===== src/rtl/irq_ctrl.sv =====
// Priority interrupt controller: synchronized sources, enable/threshold/priority CSRs, claim/complete.
// Latency: line to g_interrupt 3 cycles; register reads return the cycle after reg_re.
// No backpressure; IRQ_EDGE_EN adds an EDGE register making selected sources rising-edge triggered.
module irq_ctrl #(
    parameter int NSRC   = 4,
    parameter int PRIO_W = 3
) (
    input  logic        clk,
    input  logic        rst_pipe,
    input  logic [NSRC-1:0] interrupt_in,
    input  logic        csr_meie,
    input  logic        reg_we,
    input  logic [3:0]  reg_wadr,
    input  logic [31:0] reg_wdata,
    input  logic        reg_re,
    input  logic [3:0]  reg_radr,
    output logic [31:0] reg_rdata,
    output logic        g_interrupt
);

    logic [NSRC-1:0]   sync1, sync2, sync3;
    logic [NSRC-1:0]   enable_q, in_service, edge_pend, edge_q;
    logic [PRIO_W-1:0] thresh_q;
    logic [PRIO_W-1:0] prio_q [NSRC];
    logic [NSRC-1:0]   pending, cand, rise, claim_mask, cmpl_mask;
    logic [PRIO_W-1:0] best_prio;
    logic [2:0]        win_idx;
    logic              win_vld;
    logic [3:0]        claim_id;
    logic              claim_fire, cmpl_fire;
    logic [31:0]       rdata_nxt;
    logic              unused_wdata;

    assign unused_wdata = ^reg_wdata;

    always_ff @(posedge clk) begin
        if (rst_pipe) begin
            sync1 <= '0;
            sync2 <= '0;
            sync3 <= '0;
        end else begin
            sync1 <= interrupt_in;
            sync2 <= sync1;
            sync3 <= sync2;
        end
    end

    assign rise = sync2 & ~sync3;

    // Edge-pending bits stay visible while in service; level bits are hidden by it.
    assign pending = (edge_q & edge_pend) | (~edge_q & sync2 & ~in_service);
    assign cand    = pending & enable_q & ~in_service;

    always_comb begin
        win_vld   = 1'b0;
        win_idx   = 3'd0;
        best_prio = '0;
        // Strict compare keeps the lowest index on a priority tie.
        for (int i = 0; i < NSRC; i++) begin
            if (cand[i] && (prio_q[i] > thresh_q) && (prio_q[i] > best_prio)) begin
                win_vld   = 1'b1;
                win_idx   = 3'(i);
                best_prio = prio_q[i];
            end
        end
    end

    assign claim_id   = win_vld ? ({1'b0, win_idx} + 4'd1) : 4'd0;
    assign claim_fire = reg_re && (reg_radr == 4'h3) && win_vld;
    assign cmpl_fire  = reg_we && (reg_wadr == 4'h3);

    always_comb begin
        claim_mask = '0;
        cmpl_mask  = '0;
        for (int i = 0; i < NSRC; i++) begin
            claim_mask[i] = claim_fire && (win_idx == 3'(i));
            cmpl_mask[i]  = cmpl_fire && (reg_wdata[3:0] == 4'(i + 1));
        end
    end

    // Claim never picks an in-service source, so set and clear cannot collide.
    always_ff @(posedge clk) begin
        if (rst_pipe) begin
            in_service <= '0;
            edge_pend  <= '0;
        end else begin
            in_service <= (in_service & ~cmpl_mask) | claim_mask;
            edge_pend  <= (edge_pend & ~claim_mask) | (rise & edge_q);
        end
    end

    always_ff @(posedge clk) begin
        if (rst_pipe) begin
            enable_q <= '0;
            thresh_q <= '0;
            for (int i = 0; i < NSRC; i++) prio_q[i] <= '0;
        end else if (reg_we) begin
            if (reg_wadr == 4'h1) enable_q <= reg_wdata[NSRC-1:0];
            if (reg_wadr == 4'h2) thresh_q <= reg_wdata[PRIO_W-1:0];
            for (int i = 0; i < NSRC; i++) begin
                if (reg_wadr == 4'(8 + i)) prio_q[i] <= reg_wdata[PRIO_W-1:0];
            end
        end
    end

`ifdef IRQ_EDGE_EN
    always_ff @(posedge clk) begin
        if (rst_pipe) begin
            edge_q <= '0;
        end else if (reg_we && (reg_wadr == 4'h4)) begin
            edge_q <= reg_wdata[NSRC-1:0];
        end
    end
`else
    assign edge_q = '0;
`endif

    always_comb begin
        rdata_nxt = '0;
        case (reg_radr)
            4'h0:    rdata_nxt = 32'(pending);
            4'h1:    rdata_nxt = 32'(enable_q);
            4'h2:    rdata_nxt = 32'(thresh_q);
            4'h3:    rdata_nxt = 32'(claim_id);
            4'h4:    rdata_nxt = 32'(edge_q);
            default: rdata_nxt = '0;
        endcase
        for (int i = 0; i < NSRC; i++) begin
            if (reg_radr == 4'(8 + i)) rdata_nxt = 32'(prio_q[i]);
        end
    end

    always_ff @(posedge clk) begin
        if (rst_pipe) begin
            reg_rdata   <= '0;
            g_interrupt <= 1'b0;
        end else begin
            if (reg_re) reg_rdata <= rdata_nxt;
            g_interrupt <= win_vld && csr_meie;
        end
    end

endmodule


===== config.mk =====
export PLATFORM = asap7
export DESIGN_NAME = irq_ctrl
export DESIGN_NICKNAME = d
export VERILOG_FILES = /design/src/rtl/irq_ctrl.sv
export SDC_FILE = /design/constraint.sdc
export NUM_CORES = 1
export LEC_CHECK = 0
export BUFFER_PORTS_ARGS = -buffer_cell BUFx2_ASAP7_75t_R
export CORE_UTILIZATION = 37
export CORNER = BC
export CTS_BUF_LIST = BUFx2_ASAP7_75t_R BUFx4_ASAP7_75t_R BUFx8_ASAP7_75t_R
export CTS_CLUSTER_SIZE = 20
export DETAILED_ROUTE_END_ITERATION = 16
export REMOVE_ABC_BUFFERS = 1
export SKIP_LAST_GASP = 1
export SYNTH_ARGS = -nofsm -noshare
export SYNTH_HDL_FRONTEND = slang
export SYNTH_SLANG_ARGS = --single-unit

===== constraint.sdc =====
# times in ps, capacitances in fF
create_clock -name clk -period 465 [get_ports clk]
set_input_delay 93 -clock clk [delete_from_list [all_inputs] [get_ports clk]]
set_output_delay 93 -clock clk [all_outputs]
set_load 5 [all_outputs]

==> results.txt, run 1 <==
The critical path runs through a total of 10 cells. The die area is 141 sq um. The critical path goes through INVx3, AO211x2, AOI221x1, AO32x1, OA21x2, OR2x2, AO211x2, NAND3x1, OA31x2, AO32x2. The number of ports placed on the die boundary is roughly 80.

The count of pins over their slew limit is 0. For this block, wires on M2 add up to a little over 300 um. The worst-path maximum fanout came out at 8. In this run the tightest slew margin relative to its limit is between 70 and 80%. The number of diodes came out at 0. The worst setup path is launched from a flop. The cell area power density came out at between 6000 and 7000 nW/um^2. After the first detailed-routing iteration, the DRC count stood at 80. The number of global-route vias before repair is 2422. The worst register-to-register path has a setup slack of approximately 150 ps. In this design, the critical path's most frequently occurring cell is AO211x2_ASAP7_75t_R.

The sum of net half-perimeters after detailed placement came out at between 500 and 600 um. After detailed routing, the M3 layer carries between 300 and 400 um of wire. Once layout is complete, the cells apart from fillers number 400. The number of sinks on the clock net is 36.

The clock input transition at the sequential cells of the worst setup and hold paths came out at about 28 ps. The share of synthesized area occupied by flip-flops and latches came out at between 20% and 30%. The first-pass GRT wire length is roughly 1.2 mm.

The path class of the tightest hold or removal check is reg2reg. The level count of the clock H-tree is 2. The count of endpoints failing setup in the final report came out at 0. The initial core utilization came out at between 30% and 40%. The number of vias per cell after detailed routing came out at between 6 and 7. The number of warning messages in the yosys log came out at 1. Buffers added to address setup during post-CTS repair amount to 0. The minimum clock period after layout is approximately 320 ps. The maximum clock frequency is around 3100 MHz.

The total power of the final layout came out at approximately 0.24 mW. The simple-gate area share of the yosys netlist is between 20% and 30%. The first-pass iteration count of the detailed router came out at 4. The total length of routed wires came out at between 700 and 800 um. The overall global routing resource usage came out at 6.58%. The flow ran to the end, and the final reports show no timing, DRC or antenna violations. After clock tree synthesis, the repair step resized 0 gates.

For the pin with the worst max-slew slack, the measured transition is 86.7 ps. The worst-case hold slack came out at roughly 33 ps. The horizontal die dimension is around 12 um. Setup repair after global routing left no endpoint under its margin. No sink is reached through more buffers than the 2 on the longest clock path. The number of clock buffers inserted by TritonCTS is 5.

The adder and majority cell fraction of the synthesized area came out at 1.45%. Counting every instance in the synthesized netlist gives around 310. The wire length per cell came out at around 1.8 um. The number of instances on the worst hold path is 1. The number of distinct standard cells referenced by the synthesized netlist is 41.

Max-cap violations in this run came to 0. The number of hold buffers added after cts came out at 0. The depth of the worst register-to-register path came out at 10.

TritonCTS built the clock tree. The number of hold-slack violations in the final timing report came out at 0. The number of buffers added on ports came out at 25. The remaining routing DRC violations came out at 0. The buffer and inverter count on the worst path is 1. The maximum ir drop on the vdd rail is 1.41 mV.

The number of placed cells counting well taps came out at ~390. The leakage power came out at about 23 nW. The detail route stage leaves a number of antenna-violating nets equal to 0. The net total in the final layout is 376. The summed negative setup slack over all endpoints is 0 ps. Between clock sinks in the finished design, the worst skew comes to 3.80 ps. The floorplan step defined a core boundary enclosing between 90 and 100 sq um. The share of cells above drive strength 1 came out at approximately a third. The synthesized design contains 36 register bits.

The mapped netlist covers about 36 sq um. From bottom edge to top edge, the die measures 11.9 um. The kind of cell with the highest combined delay along the critical path is compound AO/OA/AOI/OAI gates. On the critical path, the stage with the largest delay is an instance of DFFHQNx1_ASAP7_75t_R. Summing over every cut layer, the via total after detailed routing is approximately 2600. The mean area per synthesized cell came out at around 0.12 sq um. The row count came out at 36. The root buffer cell chosen for the clock tree is BUFx2_ASAP7_75t_R. The largest incremental delay on the critical path came out at ~58 ps. The kind of capture point of the worst setup path is a flop.

The largest net degree at the start of global routing is 23. Relative to the synthesized area, the layout overhead comes to 7.18%. The critical path is of the reg2reg type. The routability-driven placement congestion ratio is roughly 0.55. The post-synthesis share of cell area spent on xor and xnor gates came out at 0%. The data required time at the worst endpoint is just under 500 ps. The combinational family with the most area after synthesis is compound AO/OA/AOI/OAI gates. The M4 wire length came out at 57 um. The clock latency on the worst-skew pair came out at roughly 41 ps.

The post-route clock period utilization is 68.6%. The arrival time reported for the critical path endpoint is 351 ps. The share of the synthesized area in compound gates (AO/OA/AOI/OAI) is roughly 29%. For this run the aggregate overflow at the end of global routing stands at 0.
## layout by cell type (no fill, tap or decap), types with 2 or more instances in the layout
master and n:
AO211x2_ASAP7_75t_R 3, AO221x1_ASAP7_75t_R 3, NAND3x1_ASAP7_75t_R 2, AND2x2_ASAP7_75t_R 14, OA22x2_ASAP7_75t_R 2, DFFHQNx1_ASAP7_75t_R 36, OR2x2_ASAP7_75t_R 3, OR4x1_ASAP7_75t_R 5
AO21x1_ASAP7_75t_R 12, OA21x2_ASAP7_75t_R 19, BUFx2_ASAP7_75t_R 30, AOI22x1_ASAP7_75t_R 3, OR3x1_ASAP7_75t_R 30, AOI21x1_ASAP7_75t_R 2, AND4x1_ASAP7_75t_R 3, NAND2x1_ASAP7_75t_R 21
INVx2_ASAP7_75t_R 2, NOR3x1_ASAP7_75t_R 3, OA211x2_ASAP7_75t_R 15, AO22x1_ASAP7_75t_R 2, MAJx2_ASAP7_75t_R 4, NOR2x1_ASAP7_75t_R 10, OAI21x1_ASAP7_75t_R 10, AND3x1_ASAP7_75t_R 4
AO31x2_ASAP7_75t_R 2, AOI211x1_ASAP7_75t_R 2, INVx1_ASAP7_75t_R 42, OA31x2_ASAP7_75t_R 3, TIELOx1_ASAP7_75t_R 28
## metal layers
layer / up-vias / part of all wire [%] / GRT usage, %
M6: 0 / 0 / 0
M5: 0 / 3.9 / 1.95
M7: - / 0 / 0
M1: 1048 / - / -
M4: 32 / 7.7 / 2.11
M3: 127 / 46 / 13.0
M2: 1373 / 42 / 15.0
## metrics by stage
| step | cell area, sq um | utilization [%] | worst slack, ps |
|---|---|---|---|
| floorplan | 34.1 | - | 172 |
| global placement | 38.0 | 39.8 | 149 |
| detailed placement | 38.0 | 39.8 | 148 |
| CTS | 38.7 | 40.5 | 147 |
| global route | 38.7 | 40.5 | 135 |
| finish | 38.7 | 40.5 | 146 |
## cell usage after synthesis, drive strengths merged
| master | count | area [sq um] |
|---|---|---|
| AOI21 | 2 | 0.233 |
| DFFHQN | 36 | 10.5 |
| AND5 | 1 | 0.117 |
| OR4 | 6 | 0.627 |
| AO32 | 2 | 0.248 |
| OA31 | 3 | 0.656 |
| BUF | 44 | 3.22 |
| NAND3 | 2 | 0.321 |
| INV | 44 | 1.97 |
| AOI211 | 2 | 0.350 |
| AO31 | 2 | 0.467 |
| OA22 | 2 | 0.292 |
| NOR3 | 3 | 0.481 |
| AND2 | 14 | 1.22 |
| AOI221 | 1 | 0.204 |
| OA222 | 1 | 0.175 |
| AO221 | 4 | 0.598 |
| OA21 | 19 | 1.94 |
| AND4 | 4 | 0.423 |
| AO22 | 2 | 0.262 |
| TIELO | 1 | 0.0437 |
| NOR2 | 10 | 0.875 |
| NAND2 | 21 | 1.84 |
| OR3 | 30 | 2.62 |
| OA211 | 15 | 1.75 |
| OAI21 | 10 | 1.17 |
| AO211 | 3 | 0.700 |
| OR2 | 3 | 0.262 |
| AOI22 | 3 | 0.437 |
| MAJ | 4 | 0.525 |
| AO21 | 13 | 1.15 |
| AND3 | 5 | 0.452 |
## state kept, by name (all words and copies together), names as in the netlist
name         count
sync2            4
prio_q          12
enable_q         4
reg_rdata        4
sync1            4
thresh_q         3
in_service       4
g_interrupt      1
## report_power, final
group	internal (mW)	switching, mW
combinational	0.0138	0.0271
clock	0.0272	0.0455
sequential	0.120	0.00334
total	0.160	0.0760
## logic make-up after synthesis
| kind of cell | Yosys count |
|---|---|
| AND/OR/NAND/NOR | 99 |
| buffers and inverters | 88 |
| AO/OA/AOI/OAI | 84 |
| flip-flops | 36 |
| adder cells (fa/ha/maj) | 4 |
| other | 1 |
## layout make-up
class	count	area, sq um
fillers	514	56.8
multi-input cells	187	20.4
flip-flops and latches	36	10.5
well taps	72	2.10
inverters	44	1.97
repair buffers	25	1.82
tie cells	28	1.22
clock buffers	6	0.539
clock inverters	2	0.175
## final timing paths
check,start,endpoint
min reg2reg,sync1[2]$_SDFF_PP0_,sync2[2]$_SDFF_PP0_
max,thresh_q[1]$_SDFFE_PP0P_,reg_rdata[0]$_SDFFE_PP0P_
max reg2reg,thresh_q[1]$_SDFFE_PP0P_,reg_rdata[0]$_SDFFE_PP0P_
min,sync1[2]$_SDFF_PP0_,sync2[2]$_SDFF_PP0_
No activity file was read; power rests on OpenSTA's default activity.
==> run 2, diff against run 1 <==
Clock period 465 ps to 257 ps, I/O delays scaled along.
==> results.txt, run 2 (synthesis results as in run 1) <==
The flow ran to the end, but the final reports show violations. The checks that failed: setup timing. The worst-path maximum fanout was 6 (-2). The max-cap violation count is 0 (unchanged). The number of placed cells counting well taps came out at 425 (+8.4%). Counting stages on the worst path, the most repeated cell is AO211x2_ASAP7_75t_R.

The first-pass GRT wire length came to 1.24 mm (+6.3%). The count of placed standard cells in the final layout, fillers left out is 437 (+9.3%). Leaving out fill and tap cells, the most frequent cell in the layout is INVx1_ASAP7_75t_R. The die area is 141 sq um (unchanged). The via count came out at 2713 (+5.2%).

The routability-driven placement congestion ratio is 0.583 (+5.9%). The net total in the final layout is 413 (+9.8%). The minimum clock period after layout came out at 290 ps (-29.5 ps). The cell area power density is 10200 nW/um^2 (+67%). The final worst slack is -32.5 ps (-178 ps).

The kind of cell adding the most delay to the critical path is compound AO/OA/AOI/OAI gates. The final core utilization came out at 44.3% (+3.7 points). Traced cell by cell, the critical path runs through INVx3, AO211x2, AOI221x1, AO21x2, NAND3x1, AO221x1, AO211x2, AND4x2, OA21x2, AO32x2. The horizontal die dimension came to 11.9 um (unchanged). The overall global routing resource usage is 6.93% (+0.35 points).

The setup slack after placement came out at -40.8 ps (-188 ps). The largest net degree at the start of global routing was 21 (-8.7%). The synthesis-to-layout area growth is 17.0%. The switching component of the power is 0.136 mW (+79%).

The internal power consumption was 0.295 mW (+84%). The clock latency on the worst-skew pair is 40 ps (about the same). The kind of capture point of the worst setup path is a flop. The core region area is 95.5 sq um (unchanged). TritonCTS built the clock tree. The initial core utilization is 37.8% (unchanged).

The first-pass iteration count of the detailed router is 4 (unchanged). The floorplan die height came out at 11.9 um (unchanged). The buffer and inverter count on the worst path is 1 (unchanged). The kind of launch point of the worst setup path is a flop. The headroom to the max-slew limit came out at 82.1% (+9.2 points). The slowest library cell on the worst path is DFFHQNx2_ASAP7_75t_R. The row count came out at 36 (unchanged). The maximum clock frequency was 3450 MHz (+10%). The wire length per cell is 1.76 um (-4.8%). The arrival time reported for the critical path endpoint is 321 ps (-31 ps). The initial detailed-routing violation count is 39 (-51%). The slew at the pin with the worst max-slew slack came out at 57.2 ps (-29.5 ps). The count of pins over their slew limit came out at 0 (unchanged).

The number of buffers on the longest clock path is 2 (unchanged). The number of ports placed on the die boundary came out at 82 (unchanged). The remaining routing DRC violations is 0 (unchanged). The number of flip-flops in the largest register is 12 (unchanged).

The number of buffers added on ports is 25 (unchanged). The leakage power is 28.1 nW (+23%). The number of hold-slack violations in the final timing report was 0 (unchanged). The share of total power in sequential cells is 51.0% (-0.9 points).

The summed negative setup slack over all endpoints is -234 ps (-234 ps). The critical path in this run is classified as reg2reg. The clock input transition at the sequential cells of the worst setup and hold paths is 28 ps (about the same). The placed standard-cell area is 41.0 sq um (+7.7%). The number of global-route vias before repair is 2687 (+11%). The library cells used most frequently in the layout, excluding fill and tap cells, are INVx1_ASAP7_75t_R, BUFx3_ASAP7_75t_R, DFFHQNx1_ASAP7_75t_R, OR3x1_ASAP7_75t_R, BUFx2_ASAP7_75t_R. The min-delay analysis places its worst path in the category in2reg.

The number of diodes came out at 0 (unchanged). The total power of the final layout is 0.432 mW (+82%). The sum of net half-perimeters after detailed placement came out at 619 um (+7.1%).

The maximum ir drop on the vdd rail is 2.61 mV (+84%). The share of total power in combinational logic came out at 19.2% (+1.9 points). The global route total overflow is 0 (unchanged).

The share of power burned in the clock network is 29.8% (-0.9 points). The number of nets with antenna violations after routing is 0 (unchanged). Ranked by flip-flop count, first place goes to prio_q.

The worst-case hold slack was 20.5 ps (-12.2 ps). The number of sinks on the clock net is 36 (unchanged). The total length of routed wires is 769 um (+4.1%). The area of all placed cells without fillers came to 42.3 sq um (+9.2%). The post-route clock period utilization came to 113% (+44 points). The count of endpoints failing setup in the final report was 8 (+8). The number of vias per cell after detailed routing came to 6.21 (-3.7%). The fill cell total of the finished layout is 534 (+3.9%).

The number of clock buffers inserted by TritonCTS came out at 5 (unchanged). Setup repair after global routing could not meet its margin everywhere. The share of cells above drive strength 1 was 40.3% (+7.7 points). The switching share of total power is 31.5% (-0.58 points).

The largest incremental delay on the critical path came out at 55 ps (-4 ps). The clock skew after layout came to 4.12 ps (+0.321 ps). The level count of the clock H-tree is 2 (unchanged). The tree is rooted in a BUFx2_ASAP7_75t_R.

The data required time at the worst endpoint came out at 288 ps (-209 ps).
## run 2: cell count changes in the layout (fill, tap and decap cells not counted), sizes merged
cell and change:
BUF +37
## run 2: layout make-up
type                    instances  area, sq um  share of cell area [%]
clock buffers                   6        0.539                    1.28
clock inverters                 2        0.175                   0.414
inverters                      44         1.97                    4.66
multi-input cells             187         20.6                    48.8
flip-flops and latches         36         10.5                    24.9
well taps                      72         2.10                    4.97
tie cells                      28         1.22                    2.90
repair buffers                 62         5.12                    12.1
## run 2: final timing paths
path | start | to | slack, ps | cells past startpoint
worst max register to register | thresh_q[1]$_SDFFE_PP0P_ | reg_rdata[0]$_SDFFE_PP0P_ | -33 | 10
worst min register to register | sync1[3]$_SDFF_PP0_ | sync2[3]$_SDFF_PP0_ | 33 | 1
worst min-delay path | interrupt_in[3] | sync1[3]$_SDFF_PP0_ | 20 | 2
worst max-delay path | thresh_q[1]$_SDFFE_PP0P_ | reg_rdata[0]$_SDFFE_PP0P_ | -33 | 10
## run 2: power groups by stage
stage / registers [mW] / clock network (mW) / logic [mW]
floorplan: 0.230 / 0 / 0.0525
global placement: 0.229 / 0 / 0.0815
detailed placement: 0.229 / 0 / 0.0818
CTS: 0.220 / 0.130 / 0.0826
global route: 0.221 / 0.136 / 0.0866
finish: 0.220 / 0.128 / 0.0829
## run 2: layer usage
| layer | part of all wire, % | global-route usage (%) | vias to the layer above | wire length [um] |
|---|---|---|---|---|
| M6 | 0 | 0 | 0 | 0 |
| M3 | 48 | 14.3 | 127 | 370 |
| M2 | 40 | 15.5 | 1436 | 307 |
| M7 | 0 | 0 | - | 0 |
| M5 | 3.3 | 1.68 | 0 | 25 |
| M1 | - | - | 1122 | - |
| M4 | 8.6 | 2.20 | 28 | 66 |
## run 2: repair_timing
| item | CTS | global route |
|---|---|---|
| setup buffers | 4 | 0 |
| hold buffers | 0 | 0 |
| pin swaps | 15 | 7 |
| endpoints found under the setup margin | 8 | 8 |
| resized for setup | 4 | 0 |
==> run 3, diff against run 2 <==
Settings changed: CORE_UTILIZATION 37 to 49, PLACE_DENSITY from default to 0.79.
==> results.txt, run 3 (synthesis results as in run 1) <==
The share of total power in sequential cells was 52.5% (+1.5 points). The data required time at the worst endpoint is 291 ps (+3 ps). The arrival time reported for the critical path endpoint was 321 ps (about the same). The number of nets with antenna violations after routing is 0 (unchanged). The clock skew after layout is 4.09 ps (-0.0253 ps). The net total in the final layout is 411 (-0.48%). The total length of routed wires came to 742 um (-3.5%). The depth of the worst register-to-register path is 10 (unchanged).

The overall global routing resource usage is 8.22% (+1.3 points). The slew at the pin with the worst max-slew slack came out at 57.9 ps (+0.684 ps). The min-delay analysis places its worst path in the category in2reg. The wire length on M3 is 369 um (-0.27%). STA classifies the critical path startpoint as a flop.

The post-route clock period utilization is 112% (-0.85 points). The fill cell total of the finished layout is 403 (-25%). The number of instances on the worst hold path is 2 (unchanged). The number of clock buffers inserted by TritonCTS is 5 (unchanged). The wire length per cell came out at 1.75 um (-0.79%). The sum of net half-perimeters after detailed placement came to 589 um (-4.8%). The die area came out at 112 sq um (-21%).

The clock latency on the worst-skew pair came to 40 ps (about the same). The share of total power in combinational logic came to 19.6% (+0.4 points). The run finished, with violations left. The share of cells above drive strength 1 is 39.7% (-0.60 points). The via count came out at 2774 (+2.2%).

The number of placed cells counting well taps came to 413 (-2.8%). Setup repair after global routing could not meet its margin everywhere. The largest net degree at the start of global routing is 22 (+4.8%).

The number of vias per cell after detailed routing came out at 6.53 (+5.1%). The slack of the worst reg-to-reg path was -30 ps (+2 ps). The global route total overflow is 0 (unchanged). The number of ports placed on the die boundary is 82 (unchanged). The initial core utilization came out at 50.6% (+13 points).

The number of flip-flops in the largest register came out at 12 (unchanged). The number of global-route vias before repair is 2615 (-2.7%). The setup slack after placement is -37.9 ps (+2.90 ps). The number of buffers on the longest clock path was 2 (unchanged). The level count of the clock H-tree was 2 (unchanged). The floorplan die height came out at 10.6 um (-11%). The highest metal layer carrying signal wires in the routed design is M5.

The switching share of total power was 32.0% (+0.41 points). The number of hold-slack violations in the final timing report came to 0 (unchanged). The switching component of the power was 0.134 mW (-1.5%). The leading cell type in the layout, fill and taps excluded is INVx1_ASAP7_75t_R.

The setup path with the least slack is of type reg2reg. The count of placed standard cells in the final layout, fillers left out came to 425 (-2.7%). The M4 wire length came out at 65 um (-1.5%). The clock input transition at the sequential cells of the worst setup and hold paths came out at 28 ps (about the same). The number of buffers added on ports is 25 (unchanged).

The count of endpoints failing setup in the final report came out at 8 (unchanged). The max-cap violation count is 0 (unchanged). The final worst slack is -30.4 ps (+2.18 ps). The leakage power is 27.5 nW (-2.2%). Clock tree synthesis selected as its root buffer the cell BUFx2_ASAP7_75t_R. The first-pass iteration count of the detailed router is 4 (unchanged).

The total power of the final layout came out at 0.420 mW (-2.7%). The maximum ir drop on the vdd rail came out at 2.24 mV (-14%). The internal power consumption is 0.286 mW (-3.3%). The headroom to the max-slew limit came out at 81.9% (-0.21 points).

The minimum clock period after layout came out at 287 ps (-2.18 ps). The count of pins over their slew limit came to 0 (unchanged). The maximum clock frequency is 3480 MHz (+0.76%). The cell area power density was 10100 nW/um^2 (-0.96%). The checks that failed: setup timing. The number of sinks on the clock net is 36 (unchanged). The row count is 31 (-14%).

The kind of capture point of the worst setup path is a flop. TritonCTS built the clock tree. The synthesis-to-layout area growth is 14.9%. The number of diodes came out at 0 (unchanged). prio_q holds more flip-flops than any other register.

The first-pass GRT wire length came out at 1.18 mm (-4.8%). The routed length on M2 came out at 269 um (-12%). The core region area came out at 71.4 sq um (-25%).

The worst-path maximum fanout came out at 6 (unchanged). The share of power burned in the clock network is 27.9% (-1.9 points). The worst-case hold slack came out at 19.5 ps (-0.927 ps). The routability-driven placement congestion ratio came out at 0.556 (-4.7%). The initial detailed-routing violation count is 67 (+72%).

In the layout the commonest cells are INVx1_ASAP7_75t_R, DFFHQNx1_ASAP7_75t_R, BUFx3_ASAP7_75t_R, BUFx2_ASAP7_75t_R, OR3x1_ASAP7_75t_R. The remaining routing DRC violations is 0 (unchanged). The horizontal die dimension came out at 10.6 um (-11%).
==> run 3: through the flow <==
stage               setup TNS, ps  utilization, %  instance area [sq um]
detailed placement           -249            56.6                   40.4
finish                       -222            58.1                   41.5
global placement             -235            56.6                   40.4
floorplan                    -238               -                   34.1
global route                 -266            58.1                   41.5
CTS                          -219            58.1                   41.5
==> run 3: layer usage <==
| layer | vias to the layer above | global-route usage (%) |
|---|---|---|
| M7 | - | 0 |
| M6 | 0 | 0 |
| M5 | 0 | 3.40 |
| M4 | 37 | 2.14 |
| M3 | 156 | 17.4 |
| M2 | 1463 | 16.9 |
| M1 | 1118 | - |
==> run 3: worst max-delay path, stage by stage (launching register included) <==
cell and delay, ps:
DFFHQNx2_ASAP7_75t_R 55, INVx3_ASAP7_75t_R 9, AO211x2_ASAP7_75t_R 23, AOI221x1_ASAP7_75t_R 26, AO21x2_ASAP7_75t_R 31, NAND3x1_ASAP7_75t_R 16
AO221x1_ASAP7_75t_R 24, AO211x2_ASAP7_75t_R 26, AND2x2_ASAP7_75t_R 19, AND5x1_ASAP7_75t_R 32, OA21x2_ASAP7_75t_R 18
==> run 3: worst paths after layout <==
kind                       startpoint                  endpoint
max          thresh_q[1]$_SDFFE_PP0P_  in_service[0]$_SDFF_PP0_
min                   interrupt_in[1]       sync1[1]$_SDFF_PP0_
max reg2reg  thresh_q[1]$_SDFFE_PP0P_  in_service[0]$_SDFF_PP0_
min reg2reg       sync1[3]$_SDFF_PP0_       sync2[3]$_SDFF_PP0_
==> run 3: power by group through the flow <==
stage | Clock, mW | Sequential (mW) | Combinational (mW)
detailed placement | 0 | 0.228 | 0.0812
finish | 0.117 | 0.220 | 0.0824
global placement | 0 | 0.228 | 0.0805
floorplan | 0 | 0.230 | 0.0525
CTS | 0.117 | 0.220 | 0.0820
global route | 0.122 | 0.221 | 0.0858
==> run 3: layout make-up <==
class                      instances  area [sq um]  area share (%)
multi-input combinational        187          20.5            49.4
sequential                        36          10.5            25.3
timing repair buffer              60          4.88            11.8
inverter                          44          1.97            4.74
tap                               62          1.81            4.35
tie                               28          1.22            2.95
clock buffer                       7         0.510            1.23
clock inverter                     1         0.102           0.246
==> run 3: repair_timing <==
action | in CTS | in global routing
pin swaps | 17 | 6
resized for setup | 3 | 0
setup endpoints to repair | 8 | 8
hold buffers | 0 | 0
setup buffers | 4 | 0
